<file path="src/rtl/systolic_seq_ctrl.sv">
// systolic_seq_ctrl: load/start sequencer for an NUM_PE-wide systolic PE column.
// A command (row_len, col_tiles) runs PRELOAD -> STREAM -> (RELOAD -> STREAM)* -> DONE,
// issuing one-hot operand-read, start and filter-row-read strobes each cycle.
// Optional feature macro: SEQ_ABORT_EN adds an 'abort' input that returns the
// sequencer to IDLE from any busy state without pulsing done.
module systolic_seq_ctrl #(
  parameter int NUM_PE       = 5,
  parameter int FILT_ROWS    = 3,
  parameter int PRELOAD_ROWS = 3,
  parameter int CNT_W        = 5
) (
  input  logic                 clk,
  input  logic                 nRST,
  input  logic                 cmd_valid,
  output logic                 cmd_ready,
  input  logic [CNT_W-1:0]     cmd_row_len,
  input  logic [CNT_W-1:0]     cmd_col_tiles,
  input  logic                 stall,
`ifdef SEQ_ABORT_EN
  input  logic                 abort,
`endif
  output logic [NUM_PE-1:0]    pe_read,
  output logic [NUM_PE-1:0]    pe_start,
  output logic [FILT_ROWS-1:0] filt_read,
  output logic                 busy,
  output logic                 done,
  output logic [CNT_W-1:0]     tile_idx
);

  localparam int SW = (NUM_PE > 1) ? $clog2(NUM_PE) : 1;
  localparam int PW = $clog2(PRELOAD_ROWS + 1);
  localparam int RW = (CNT_W > PW) ? CNT_W : PW;

  localparam logic [SW-1:0] S_LAST   = SW'(NUM_PE - 1);  // handoff slot in (re)load, last slot in stream
  localparam logic [SW-1:0] S_PLAST  = SW'(NUM_PE - 2);  // last read slot of a (re)load row
  localparam logic [SW-1:0] S_FILT   = SW'(FILT_ROWS);
  localparam logic [RW-1:0] PRE_LAST = RW'(PRELOAD_ROWS - 1);

  typedef enum logic [2:0] {
    IDLE    = 3'd0,
    PRELOAD = 3'd1,
    STREAM  = 3'd2,
    RELOAD  = 3'd3,
    DONE    = 3'd4
  } state_t;

  state_t           r_state, w_state;
  logic [SW-1:0]    r_slot, w_slot;
  logic [RW-1:0]    r_row, w_row;
  logic [CNT_W-1:0] r_tile, w_tile;
  logic [CNT_W-1:0] r_row_len, w_row_len;
  logic [CNT_W-1:0] r_col_tiles, w_col_tiles;

  logic w_load;      // PRELOAD or RELOAD
  logic w_handoff;   // extra cycle after the final (re)load slot
  logic w_pre_last;  // final (re)load row
  logic w_str_last;  // final stream row of the current tile
  logic w_tile_last;
  logic w_abort;

`ifdef SEQ_ABORT_EN
  assign w_abort = abort && (r_state != IDLE);
`else
  assign w_abort = 1'b0;
`endif

  assign w_load      = (r_state == PRELOAD) || (r_state == RELOAD);
  assign w_handoff   = w_load && (r_slot == S_LAST);
  assign w_pre_last  = (r_row == PRE_LAST);
  assign w_str_last  = (r_row == (RW'(r_row_len) - RW'(1)));
  assign w_tile_last = ((r_tile + CNT_W'(1)) == r_col_tiles);

  assign busy     = (r_state != IDLE);
  assign tile_idx = r_tile;

  // State register
  always_ff @(posedge clk or negedge nRST) begin
    if (!nRST) r_state <= IDLE;
    else       r_state <= w_state;
  end

  // Slot/row/tile counters and latched command fields
  always_ff @(posedge clk or negedge nRST) begin
    if (!nRST) begin
      r_slot      <= '0;
      r_row       <= '0;
      r_tile      <= '0;
      r_row_len   <= '0;
      r_col_tiles <= '0;
    end else begin
      r_slot      <= w_slot;
      r_row       <= w_row;
      r_tile      <= w_tile;
      r_row_len   <= w_row_len;
      r_col_tiles <= w_col_tiles;
    end
  end

  // Next-state, counter advance and strobe decode; stall and abort override last
  always_comb begin
    w_state     = r_state;
    w_slot      = r_slot;
    w_row       = r_row;
    w_tile      = r_tile;
    w_row_len   = r_row_len;
    w_col_tiles = r_col_tiles;
    pe_read     = '0;
    pe_start    = '0;
    filt_read   = '0;
    done        = 1'b0;
    cmd_ready   = 1'b0;

    unique case (r_state)
      IDLE: begin
        cmd_ready = 1'b1;
        if (cmd_valid) begin
          // zero-length fields run as length one
          w_row_len   = (cmd_row_len   == '0) ? CNT_W'(1) : cmd_row_len;
          w_col_tiles = (cmd_col_tiles == '0) ? CNT_W'(1) : cmd_col_tiles;
          w_slot      = '0;
          w_row       = '0;
          w_tile      = '0;
          w_state     = PRELOAD;
        end
      end

      PRELOAD, RELOAD: begin
        if (w_handoff) begin
          pe_start[NUM_PE-1] = 1'b1;
          w_slot  = '0;
          w_row   = '0;
          w_state = STREAM;
        end else begin
          pe_read = NUM_PE'(1) << r_slot;
          // the last PE's operand is read alongside its neighbour's
          if (r_slot == S_PLAST) pe_read[NUM_PE-1] = 1'b1;
          if ((r_state == PRELOAD) && (r_slot < S_FILT))
            filt_read = FILT_ROWS'(1) << r_slot;
          if (w_pre_last) pe_start = NUM_PE'(1) << r_slot;
          if (r_slot == S_PLAST) begin
            if (w_pre_last) begin
              w_slot = S_LAST;
            end else begin
              w_slot = '0;
              w_row  = r_row + RW'(1);
            end
          end else begin
            w_slot = r_slot + SW'(1);
          end
        end
      end

      STREAM: begin
        pe_read  = NUM_PE'(1) << r_slot;
        pe_start = NUM_PE'(1) << r_slot;
        if (r_slot == S_LAST) begin
          w_slot = '0;
          if (w_str_last) begin
            w_row = '0;
            if (w_tile_last) begin
              w_state = DONE;
            end else begin
              w_tile  = r_tile + CNT_W'(1);
              w_state = RELOAD;
            end
          end else begin
            w_row = r_row + RW'(1);
          end
        end else begin
          w_slot = r_slot + SW'(1);
        end
      end

      DONE: begin
        done    = 1'b1;
        w_state = IDLE;
      end

      default: w_state = IDLE;
    endcase

    // stall freezes everything and silences strobes; a pending done waits
    if (stall) begin
      w_state     = r_state;
      w_slot      = r_slot;
      w_row       = r_row;
      w_tile      = r_tile;
      w_row_len   = r_row_len;
      w_col_tiles = r_col_tiles;
      pe_read     = '0;
      pe_start    = '0;
      filt_read   = '0;
      done        = 1'b0;
      cmd_ready   = 1'b0;
    end

    // abort wins over stall and drops the command without a done pulse
    if (w_abort) begin
      w_state   = IDLE;
      w_slot    = '0;
      w_row     = '0;
      w_tile    = '0;
      pe_read   = '0;
      pe_start  = '0;
      filt_read = '0;
      done      = 1'b0;
      cmd_ready = 1'b0;
    end
  end

endmodule

</file>
<file path="config.mk">
export PLATFORM = ihp-sg13g2
export DESIGN_NAME = systolic_seq_ctrl
export DESIGN_NICKNAME = d
export VERILOG_FILES = /design/src/rtl/systolic_seq_ctrl.sv
export SDC_FILE = /design/constraint.sdc
export NUM_CORES = 1
export LEC_CHECK = 0
export ABC_AREA = 1
export BUFFER_PORTS_ARGS = -buffer_cell sg13g2_buf_2
export CORE_MARGIN = 22
export CORE_UTILIZATION = 60
export CTS_CLUSTER_DIAMETER = 50
export DETAILED_ROUTE_END_ITERATION = 10
export GPL_TIMING_DRIVEN = 0
export PLACE_DENSITY_LB_ADDON = 0.2
export SLEW_MARGIN = 15
export SYNTH_ARGS = -nofsm -noshare
export SYNTH_HDL_FRONTEND = slang
export SYNTH_SLANG_ARGS = --single-unit
</file>
<file path="constraint.sdc">
create_clock -name clk -period 2.7 [get_ports clk]
set_input_delay 0.135 -clock clk [delete_from_list [all_inputs] [get_ports clk]]
set_output_delay 0.135 -clock clk [all_outputs]
set_load 0.01 [all_outputs]
</file>
; ---- Word level (Yosys, flattened, before mapping)
; Index checks and enable logic that the tools add are counted.
[word_totals]
elab_cells = 87
out_inout_bits = 21
mem_bits_ro = 0
register_bits = 26
inputBits = 14
ram_bits = 0
latch_bits = 0
memories = 0
[op_classes]
addsub = 4
n_reduce_logical = 15
n_mul = 0
n_eq_ne = 16
n_bitwise = 1
n_lt_le_gt_ge = 1
shifts = 2
muxes = 42
n_div = 0
[ops]
columns = op, count
row1 = 2-to-1 mux 5 bit, 15
row2 = 2-to-1 mux 3 bit, 14
row3 = one-hot mux 5 bit (2 select lines), 3
row4 = one-hot mux 3 bit (3 select lines), 2
row5 = one-hot mux 5 bit (3 select lines), 1
row6 = AND reduction 6 bit, 2
row7 = adder 5 x 1 -> 5 bit (second input constant), 2
row8 = equality test 5 bit, 2
row9 = logical NOT 5 bit, 2
row10 = inequality test 2 bit (second input constant), 5
row11 = equality test 3 x 2 -> 1 bit (second input constant), 3
row12 = equality test 3 bit (second input constant), 2
row13 = 2-to-1 mux 1 bit, 6
row14 = inequality test 3 bit (second input constant), 2
row15 = AND reduction 3 bit, 2
row16 = nonzero test 3 bit, 2
row17 = equality test 5 x 2 -> 1 bit (second input constant), 1
row18 = AND reduction 5 bit, 1
row19 = << shifter 1 x 3 -> 5 bit (first input constant), 1
row20 = subtractor 5 x 1 -> 5 bit (second input constant), 1
row21 = 2-to-1 mux 4 bit, 1
row22 = adder 3 x 1 -> 3 bit (second input constant), 1
row23 = equality test 3 x 1 -> 1 bit (second input constant), 1
row24 = logical NOT 3 bit, 1
row25 = other kinds (7), 8

; ---- Longest topological paths before layout
; Gate-level depths: netlist of the first run.
[logic_depth]
depth_word = 6
depth_mapped = 12
depth_no_buf = 12

; ---- Worst setup path before layout of the first run
; No wires, ideal clock.
[synth_path]
path_type = flip-flop to flip-flop
startpoint = register r_tile[0], in the netlist tile_idx[0]
endpoint = register r_tile[0], in the netlist tile_idx[0]
arrival_ns = 0.981
setup_slack_ns = 1.601
stages_incl_launch_ff = 11
path_buffers = 1
t_required_ns = 2.582
cell_sequence = dfrbpq_1 nand3_1 nand2_1 xor2_1 nand2_1 nor2_1 nand3_1 buf_2 nand2_2 nand2_1 nand2_1
[synth_between]
elab_chain_len = 5
elab_cells_between_ends = 8
classes_between = add/sub: 1 / eq/ne: 2 / mux: 4 / reduce/logical: 1
[synth_rtl]
columns = item, line
row1 = "start, declared", 50  ; logic [CNT_W-1:0] r_tile, w_tile;
row2 = "start signal, assigned", 93  ; r_tile <= w_tile;
row3 = adder 5 x 1 -> 5 bit (*), "71, 163"
row4 = "parallel branches: the longest is 4 deep, another holds AND reduction 6 bit", --
; Every way passes the cells marked *. The select of a mux whose other input is x is not followed.
; A chain may end at the register's enable or synchronous reset.

; ---- Worst setup path in the final report of the first run
[layout_path]
startpoint = register r_state[0]
endpoint = register r_tile[4], in the netlist tile_idx[4]
[layout_between]
elab_chain_len = 3
elab_cells_between_ends = 9
classes_between = eq/ne: 5 / mux: 1 / reduce/logical: 3
[layout_rtl]
columns = item, line
row1 = "start, declared", 47  ; state_t r_state, w_state;
row2 = "start signal, assigned", 79  ; else r_state <= w_state;
row3 = equality test 3 x 2 -> 1 bit or logical NOT 3 bit (tied branches), 113  ; unique case (r_state)
row4 = inequality test 2 bit (no source line) or nonzero test 2 bit (tied branches), --
row5 = AND reduction 6 bit (no source line), --
; Several ways; a longest one is shown, not always the timed one.

==> impl_summary.log, run 1 <==
[metrics] weighted congestion reported at the end of routability-driven placement: 0.5806
[metrics] core footprint: 4866 sq um
[metrics] number of buffers inserted by post-CTS setup repair: 0
[metrics] worst-case hold path end point: r_row_len[2]
[metrics] kind of path behind the tightest hold check: primary input to flip-flop
[metrics] r2r setup slk: 1.41 ns
[metrics] data arrival time of the critical path: 1.37 ns
[metrics] detail-routed via count per cell: 5.629
[metrics] total congestion overflow: 0
[metrics] tap cells: 0
[metrics] cell internal power dissipation: 1.062 mW
[metrics] drt first pass iters: 4
[metrics] antenna viol nets, final: 0
[metrics] CTS Sinks: 26
[metrics] Worst Setup SP: r_state[0]
[metrics] clock transition time at the flip-flop clock pins of the worst setup and hold paths: 0.04 ns
[metrics] wire length on Metal2: 2733 um
[metrics] final setup margin: 1.413 ns
[metrics] count of state elements after synthesis: 26
[metrics] Crit path largest cell delay: 0.29 ns
[metrics] critical path data required time: 2.78 ns
[metrics] y dimension of the die: 115.8 um
[metrics] CP Max Fanout: 8
[metrics] Clk network pwr share: 9.4%
[metrics] most repeated cell in the gate-level netlist after synthesis: nand2_1
[metrics] main area contributors after synthesis: dfrbpq_1 (41%), nand2_1 (12%), nor2_1 (7.7%)
[metrics] Die Wd: 115.8 um
[metrics] count of inserted antenna diode cells: 0
[metrics] relative slew slack: 90.90%
[metrics] unrepaired setup endpoints after global routing: no
[metrics] placed wire-length estimate after detailed placement: 4693 um
[metrics] top flip-flop cell by instance count after synthesis: dfrbpq_1
[metrics] clock skew after layout: 0.006067 ns
[metrics] fraction of layout instances using a drive strength above 1: 24.73%
[metrics] netlist area before placement: 3097 sq um
[metrics] Total Negative Setup Slacks: 0 ns
[metrics] portion of synthesized cell area occupied by the leading cell type: 41.12%
[metrics] total cell area at the placement stage: 3442 sq um
[metrics] critical setup path kind: flip-flop to flip-flop
[metrics] pre-CTS setup slack: 1.408 ns
[metrics] Yosys top cell by area: dfrbpq_1
[metrics] via count: 1548
[metrics] DR WL/cell: 20.31 um
[metrics] power density over cell area: 453.6 nW/um^2
[metrics] worst slew pin tran: 0.2283 ns
[metrics] post-synthesis average cell area: 13.52 sq um
[metrics] number of levels in the clock H-tree: 2
[metrics] post-route design area: 3525 sq um
[metrics] setup violation total in the final timing report: 0
[metrics] worst hold path cell count: 3
[metrics] number of max-fanout violations in the final report: 0
[metrics] final non-filler cell total: 275
[metrics] initial antenna violation count: 0
[metrics] GRT Resource Usage Total: 5.848%
[metrics] Iteration-0 DRC Markers: 66
[metrics] result of the run: completed
[metrics] Leakage: 95.47 nW
[metrics] number of violations of the max-capacitance limit: 0
[metrics] highest achievable clock rate: 0.7769 GHz
[metrics] cells resized by post-CTS repair: 0
[metrics] Detail Route Metal4 WL: 156 um
[metrics] net switching component of the power: 0.5364 mW
[metrics] synth unique cells: 24
[metrics] synthesis-to-finish area growth: 13.83%
[metrics] leading cell types by count after synthesis: nand2_1 (52), nor2_1 (33), dfrbpq_1 (26), inv_1 (19), nand3_1 (19)
[metrics] synthesized instance count: 229
[metrics] die area: 13420 sq um
[metrics] number of global-route vias before repair: 1551
[metrics] total count of hold-check failures in the final report: 0
[metrics] routed length on Metal3: 2696 um
[metrics] share of total power in sequential cells: 52.0%
[metrics] Starting Density: 63.65%
[metrics] number of rows created at floorplan: 18
[metrics] critical path cell sequence: nor3_2, inv_2, nor2_2, nor2_2, inv_2, nor3_2, nor2b_2, nand2_2, nand2_1, nand2_1
[metrics] relative contribution of combinational cells to total power: 38.6%
[metrics] pin count of the biggest net entering global routing: 9
[metrics] maximum resistive drop on vdd: 3330 uV
[metrics] maximum root-to-sink buffer count: 2
[metrics] IO Port Bufs: 34
[metrics] CTS Hold Buffers Added: 0
[metrics] DRC violations left: 0
[metrics] Post-Syn Nets: 243
[metrics] DRT Wirelength: 5586 um
[metrics] wire length of the first global-routing pass: 8928 um
[metrics] switching share of power: 33.54%
[metrics] FF-to-FF Start: r_state[0]
[metrics] Pins Over Slew Limit: 0
[metrics] clock insertion delay at the later pin of the skew report: 0.20 ns
[metrics] number of nets in the layout: 289
[metrics] Register-to-Register Path Depth: 10
[metrics] startpoint of the tightest hold check path: cmd_row_len[2]
[metrics] startpoint types: flip-flop
[metrics] count of warnings emitted by yosys: 1
[metrics] Worst path slowest cell: dfrbpq_1
[metrics] Period minus WS final: 1.287 ns
[metrics] top-level port count: 35
[metrics] CTS tree: done
[metrics] share of the clock period used by the worst path after layout: 47.67%
[metrics] sort of element at the end of the critical path: flip-flop
[metrics] proportion of synthesized chip area in sequential cells: 41.12%
[metrics] end of the worst register-to-register path: tile_idx[4]
[metrics] clock root buffer master: buf_4
[metrics] TritonCTS Buffers: 5
[metrics] post-placement cell count: 268
worst max-delay path by stage:
stage / slack, ns / cells after the start / endpoint
after floorplan: 1.60 / 10 / tile_idx[0]
after global placement: 1.45 / 10 / tile_idx[1]
after detailed placement: 1.41 / 10 / tile_idx[1]
after CTS: 1.40 / 6 / pe_start[3]
after global routing: 1.25 / 9 / r_col_tiles[0]
final: 1.41 / 10 / tile_idx[4]
area by class of cell:
type	count	area, sq um
Multi-Input combinational cell	178	1673
Clock inverter	2	10.89
Sequential cell	26	1274
Fill cell	267	1341
Buffer	2	18.14
Timing Repair Buffer	39	344.7
Clock buffer	5	72.58
Inverter	23	132.5
layout by cell type, fill, tap and decap left out, types with 2 or more instances in the layout:
cell type / instances
mux2_1: 7
nand2_1: 52
xnor2_1: 6
nor3_2: 7
buf_2: 36
nor2_1: 33
nor2_2: 7
nor2b_1: 6
a21oi_1: 4
nand3_1: 19
nand2_2: 6
buf_1: 5
nor3_1: 8
o21ai_1: 9
inv_2: 4
nor2b_2: 2
nor4_1: 3
buf_4: 5
xor2_1: 4
inv_1: 21
dfrbpq_1: 26
power by group through the flow:
stage	Clock, mW	Combinational [mW]	Sequential, mW
detailed placement	0	0.617	0.840
finish	0.150	0.618	0.831
CTS	0.153	0.621	0.833
floorplan	0	0.472	0.812
global route	0.166	0.697	0.845
global placement	0	0.596	0.834
through the flow:
stage	total power [mW]	utilization [%]	hold WS (ns)
CTS	1.607	72.45	0.1167
global placement	1.430	69.99	0.3046
global route	1.709	72.45	0.1197
floorplan	1.285	-	0.2320
finish	1.599	72.45	0.1229
detailed placement	1.458	70.73	0.3077
critical path: cells and delay by family, from the launching register on:
kind | cells | cell delay [ns]
flops | 1 | 0.29
buf+inv | 2 | 0.14
simple gates | 8 | 0.76
logic make-up (layout without fill, tap and decap cells):
kind of cell / Yosys count / in the layout / share of synthesized area (%)
AOI/OAI and AO/OA: 14 / 14 / 4.218
xor gates and xnor gates: 10 / 10 / 4.687
buffers and inverters: 25 / 71 / 4.862
DFF: 26 / 26 / 41.12
muxes: 7 / 7 / 4.101
and+or+nand+nor: 147 / 147 / 41.01
sequential cells by signal, summed over array words and instances, names as in the netlist:
register and flops:
r_row 5, r_row_len 5, r_col_tiles 5, r_state 3
tile_idx 5, r_slot 3
layer usage:
layer	vias to the layer above	GRT usage, %	share of wire [%]
Metal1	844	-	-
Metal2	672	14.04	49
Metal3	32	9.848	48
Metal4	0	0	2.8
Metal5	-	0	0
No activity file was read; power rests on OpenSTA's default activity.
==> run 2: changes to the inputs <==
- ABC_AREA: 1 -> 0
- CORE_UTILIZATION: 60 -> 56
- clock period: 2.7 -> 1.25 ns (I/O delays scaled with it)
==> run 2 against run 1 <==
Compared with the run above:
- the run now ends with negative setup slack unresolved
- synthesized cell count shrank 17%
- clock-buffer cell count unchanged
- core utilization decreased by 0.89 points
- register-to-register slack got worse by 1.5 ns
- routed wire length increased by 9.8%
- via count up 3.9%
- clock power grew 120%
- critical path depth decreased by 2
- worst setup slack lost 1.5 ns
- power grew 120%
- clock skew grew 0.0015 ns
- die area increased by 1.2%
- critical endpoint is now tile_idx[3]
==> impl_summary.log, run 2 <==
[metrics] Starting Density: 56.64% (-7.0 points)
[metrics] number of global-route vias before repair: 1620 (+4.4%)
[metrics] TritonCTS Buffers: 5 (unchanged)
[metrics] Post-Syn Nets: 204 (-16%)
[metrics] relative slew slack: 90.58% (-0.31 points)
[metrics] post-synthesis average cell area: 15.52 sq um (+15%)
[metrics] top-level port count: 35 (unchanged)
[metrics] Register-to-Register Path Depth: 8 (-2)
[metrics] net switching component of the power: 1.029 mW (+92%)
[metrics] main area contributors after synthesis: dfrbpq_1 (43%), mux2_1 (6.8%), nor2_1 (5.7%)
[metrics] r2r setup slk: -0.09 ns (-1.50 ns)
[metrics] top flip-flop cell by instance count after synthesis: dfrbpq_1
[metrics] Pins Over Slew Limit: 0 (unchanged)
[metrics] FF-to-FF Start: r_slot[1]
[metrics] CTS tree: done
[metrics] simple-gate portion of the synthesized area: 28.92% (-12 points)
[metrics] most repeated cell in the gate-level netlist after synthesis: dfrbpq_1
[metrics] critical path data required time: 1.32 ns (-1.46 ns)
[metrics] relative contribution of combinational cells to total power: 39.1% (+0.5 points)
[metrics] data arrival time of the critical path: 1.41 ns (+0.04 ns)
[metrics] number of levels in the clock H-tree: 2 (unchanged)
[metrics] proportion of synthesized chip area in sequential cells: 43.20% (+2.1 points)
[metrics] kind of path behind the tightest hold check: primary input to flip-flop
[metrics] post-route worst hold slack: 0.04969 ns (-0.07325 ns)
[metrics] CP Max Fanout: 5 (-3)
[metrics] count of state elements after synthesis: 26 (unchanged)
[metrics] count of warnings emitted by yosys: 1 (unchanged)
[metrics] total congestion overflow: 0 (unchanged)
[metrics] y dimension of the die: 116.6 um (+0.62%)
[metrics] wire length of the first global-routing pass: 9640 um (+8.0%)
[metrics] setup violation total in the final timing report: 13 (+13)
[metrics] failing checks: negative setup slack
[metrics] Yosys top cell by area: dfrbpq_1
[metrics] number of max-fanout violations in the final report: 0 (unchanged)
[metrics] share of total power in sequential cells: 51.1% (-0.9 points)
[metrics] DRT Wirelength: 6131 um (+9.8%)
[metrics] commonest non-fill, non-tap cell in the layout: buf_2
[metrics] total area of multi-input combinational cells: 1637 sq um (-2.2%)
[metrics] netlist area before placement: 2948 sq um (-4.8%)
[metrics] CTS Sinks: 26 (unchanged)
[metrics] antenna viol nets, final: 0 (unchanged)
[metrics] fill cell total of the finished layout: 238 (-11%)
[metrics] end of the worst register-to-register path: tile_idx[3]
[metrics] Total Negative Setup Slacks: -0.7791 ns (-0.7791 ns)
[metrics] Period minus WS final: 1.338 ns (+0.05127 ns)
[metrics] Die Wd: 116.6 um (+0.62%)
[metrics] Worst path slowest cell: dfrbpq_2
[metrics] most common cell type on the critical path: nand2b_2
[metrics] number of nets in the layout: 274 (-5.2%)
[metrics] highest achievable clock rate: 0.7471 GHz (-3.8%)
[metrics] maximum root-to-sink buffer count: 2 (unchanged)
[metrics] count of inserted antenna diode cells: 0 (unchanged)
[metrics] weighted congestion reported at the end of routability-driven placement: 0.5492 (-5.4%)
[metrics] DR WL/cell: 23.58 um (+16%)
[metrics] Crit path largest cell delay: 0.21 ns (-0.08 ns)
[metrics] synth unique cells: 30 (+25%)
[metrics] total count of hold-check failures in the final report: 0 (unchanged)
[metrics] number of violations of the max-capacitance limit: 0 (unchanged)
[metrics] power density over cell area: 925.3 nW/um^2 (+100%)
[metrics] synthesized instance count: 190 (-17%)
[metrics] critical setup path kind: flip-flop to flip-flop
[metrics] worst slew pin tran: 0.2361 ns (+0.007800 ns)
[metrics] cell class contributing the biggest share of worst-path delay: simple AND/OR/NAND/NOR gates
[metrics] via count: 1608 (+3.9%)
[metrics] placed wire-length estimate after detailed placement: 4544 um (-3.2%)
[metrics] unrepaired setup endpoints after global routing: yes
[metrics] clock root buffer master: buf_4
[metrics] drt first pass iters: 4 (unchanged)
[metrics] multiplexer area fraction after synthesis: 6.769% (+2.7 points)
[metrics] combinational family with the most area after synthesis: simple AND/OR/NAND/NOR gates
[metrics] switching share of power: 29.85% (-3.7 points)
[metrics] GRT Resource Usage Total: 6.239% (+0.39 points)
[metrics] detail-routed via count per cell: 6.185 (+9.9%)
[metrics] pin count of the biggest net entering global routing: 9 (unchanged)
[metrics] clock insertion delay at the later pin of the skew report: 0.20 ns (about the same)
[metrics] DRC violations left: 0 (unchanged)
[metrics] most used cells in the layout excluding fill and tap cells: buf_2 (37), buf_1 (24), dfrbpq_1 (22)
[metrics] leading cell types by count after synthesis: dfrbpq_1 (26), nor2_1 (23), o21ai_1 (16), nand2_1 (12), mux2_1 (11)
[metrics] critical path cell sequence: buf_16, nand2b_2, or3_1, a21o_1, nor4_2, nand2_2, nand2b_2, o21ai_1
[metrics] worst hold path cell count: 3 (unchanged)
[metrics] register area: 1281 sq um (+0.57%)
[metrics] cell internal power dissipation: 2.418 mW (+130%)
[metrics] capture point of the critical path: tile_idx[3]
[metrics] clock transition time at the flip-flop clock pins of the worst setup and hold paths: 0.05 ns (about the same)
[metrics] number of rows created at floorplan: 19 (+1)
[metrics] share of the clock period used by the worst path after layout: 107.1% (+59 points)
[metrics] buffers and inverters on the worst path: 1 (-1)
[metrics] xor-xnor portion of the synthesized cell area: 5.415% (+0.73 points)
[metrics] initial antenna violation count: 0 (unchanged)
[metrics] synthesis-to-finish area growth: 26.34%
[metrics] startpoint types: flip-flop
[metrics] core footprint: 5206 sq um (+7.0%)
[metrics] tap cells: 0 (unchanged)
[metrics] final setup margin: -0.08843 ns (-1.501 ns)
[metrics] Worst Setup SP: r_slot[1]
[metrics] die area: 13590 sq um (+1.2%)
[metrics] number of cells on the critical path: 8 (-2)
[metrics] IO Port Bufs: 33 (-2.9%)
[metrics] Iteration-0 DRC Markers: 84 (+27%)
[metrics] Leakage: 119.2 nW (+25%)
[metrics] fraction of layout instances using a drive strength above 1: 30.38% (+5.7 points)
[metrics] clock skew after layout: 0.007562 ns (+0.001495 ns)
[metrics] Clk network pwr share: 9.8% (+0.4 points)
[metrics] pre-CTS setup slack: -0.4149 ns (-1.823 ns)
[metrics] complex-gate fraction of the synthesized area: 12.06% (+7.8 points)
[metrics] sort of element at the end of the critical path: flip-flop
[metrics] maximum resistive drop on vdd: 8498 uV (+160%)
[metrics] portion of synthesized cell area occupied by the leading cell type: 43.20% (+2.1 points)
[metrics] result of the run: complete, but fails checks
[run 2: cell types whose count changed after synthesis, sizes merged, moves of 4 or more]
cell	change
nand3	-12
nor2	-16
a21o	+6
a21oi	+5
nand2b	+11
mux2	+4
buf	+5
o21ai	+7
nor4	+5
inv	-17
nand2	-45
nor3	-5
[run 2: worst min path at each step]
stage | start | end | slack [ns]
detailed placement | cmd_col_tiles[0] | r_col_tiles[0] | 0.24
floorplan | nRST | r_col_tiles[0] | 0.16
finish | cmd_col_tiles[0] | r_col_tiles[0] | 0.05
global placement | cmd_row_len[0] | r_row_len[0] | 0.24
CTS | cmd_col_tiles[0] | r_col_tiles[0] | 0.04
global route | cmd_col_tiles[0] | r_col_tiles[0] | 0.05
[run 2: cells by family after synthesis]
kind of cell    after synthesis
xor+xnor                     11
buf+inv                      13
compound gates               35
mux                          11
flops                        26
simple gates                 94
[run 2: final cells by class]
class	count	share of cell area, %
Sequential cell	26	34.39
Inverter	6	0.9255
Buffer	4	0.9742
Timing Repair Buffer	66	17.54
Clock inverter	2	0.2923
Multi-Input combinational cell	151	43.94
Clock buffer	5	1.948
[run 2: stage by stage]
step / total power [mW] / cells / util (%) / cell area (sq um)
after CTS: 3.344 / 253 / 68.91 / 3587
after floorplan: 2.568 / 190 / - / 2948
after detailed placement: 2.895 / 233 / 63.79 / 3320
after global placement: 2.823 / 223 / 62.39 / 3248
final: 3.447 / 260 / 71.56 / 3725
after global routing: 3.645 / 260 / 71.56 / 3725
[run 2: timing repair]
| item | CTS | global route |
|---|---|---|
| pin swaps | 11 | 12 |
| hold buffers | 0 | 0 |
| gates resized for setup | 21 | 18 |
| setup buffers | 18 | 9 |
| endpoints found under the hold margin | 0 | 0 |
| endpoints found under the setup margin | 32 | 33 |
[run 2: metal layers]
layer / vias up / global-route usage (%) / routed length (um)
Metal1: 831 / - / -
Metal2: 733 / 15.45 / 3202
Metal3: 44 / 10.01 / 2708
Metal4: 0 / 0.2098 / 221
Metal5: - / 0 / 0
[run 2: power by group through the flow]
| stage | Sequential [mW] | Clock (mW) | Combinational (mW) |
|---|---|---|---|
| finish | 1.76 | 0.337 | 1.35 |
| global route | 1.79 | 0.370 | 1.48 |
| CTS | 1.75 | 0.342 | 1.25 |
| detailed placement | 1.75 | 0 | 1.14 |
| global placement | 1.76 | 0 | 1.07 |
| floorplan | 1.71 | 0 | 0.859 |
[run 2: worst register-to-register path, delay by kind of cell, from the launching register on]
kind | cells | stage delay, ns
AO/OA/AOI/OAI | 2 | 0.23
buffers and inverters | 1 | 0.08
flip-flops | 1 | 0.21
AND/OR/NAND/NOR | 5 | 0.69
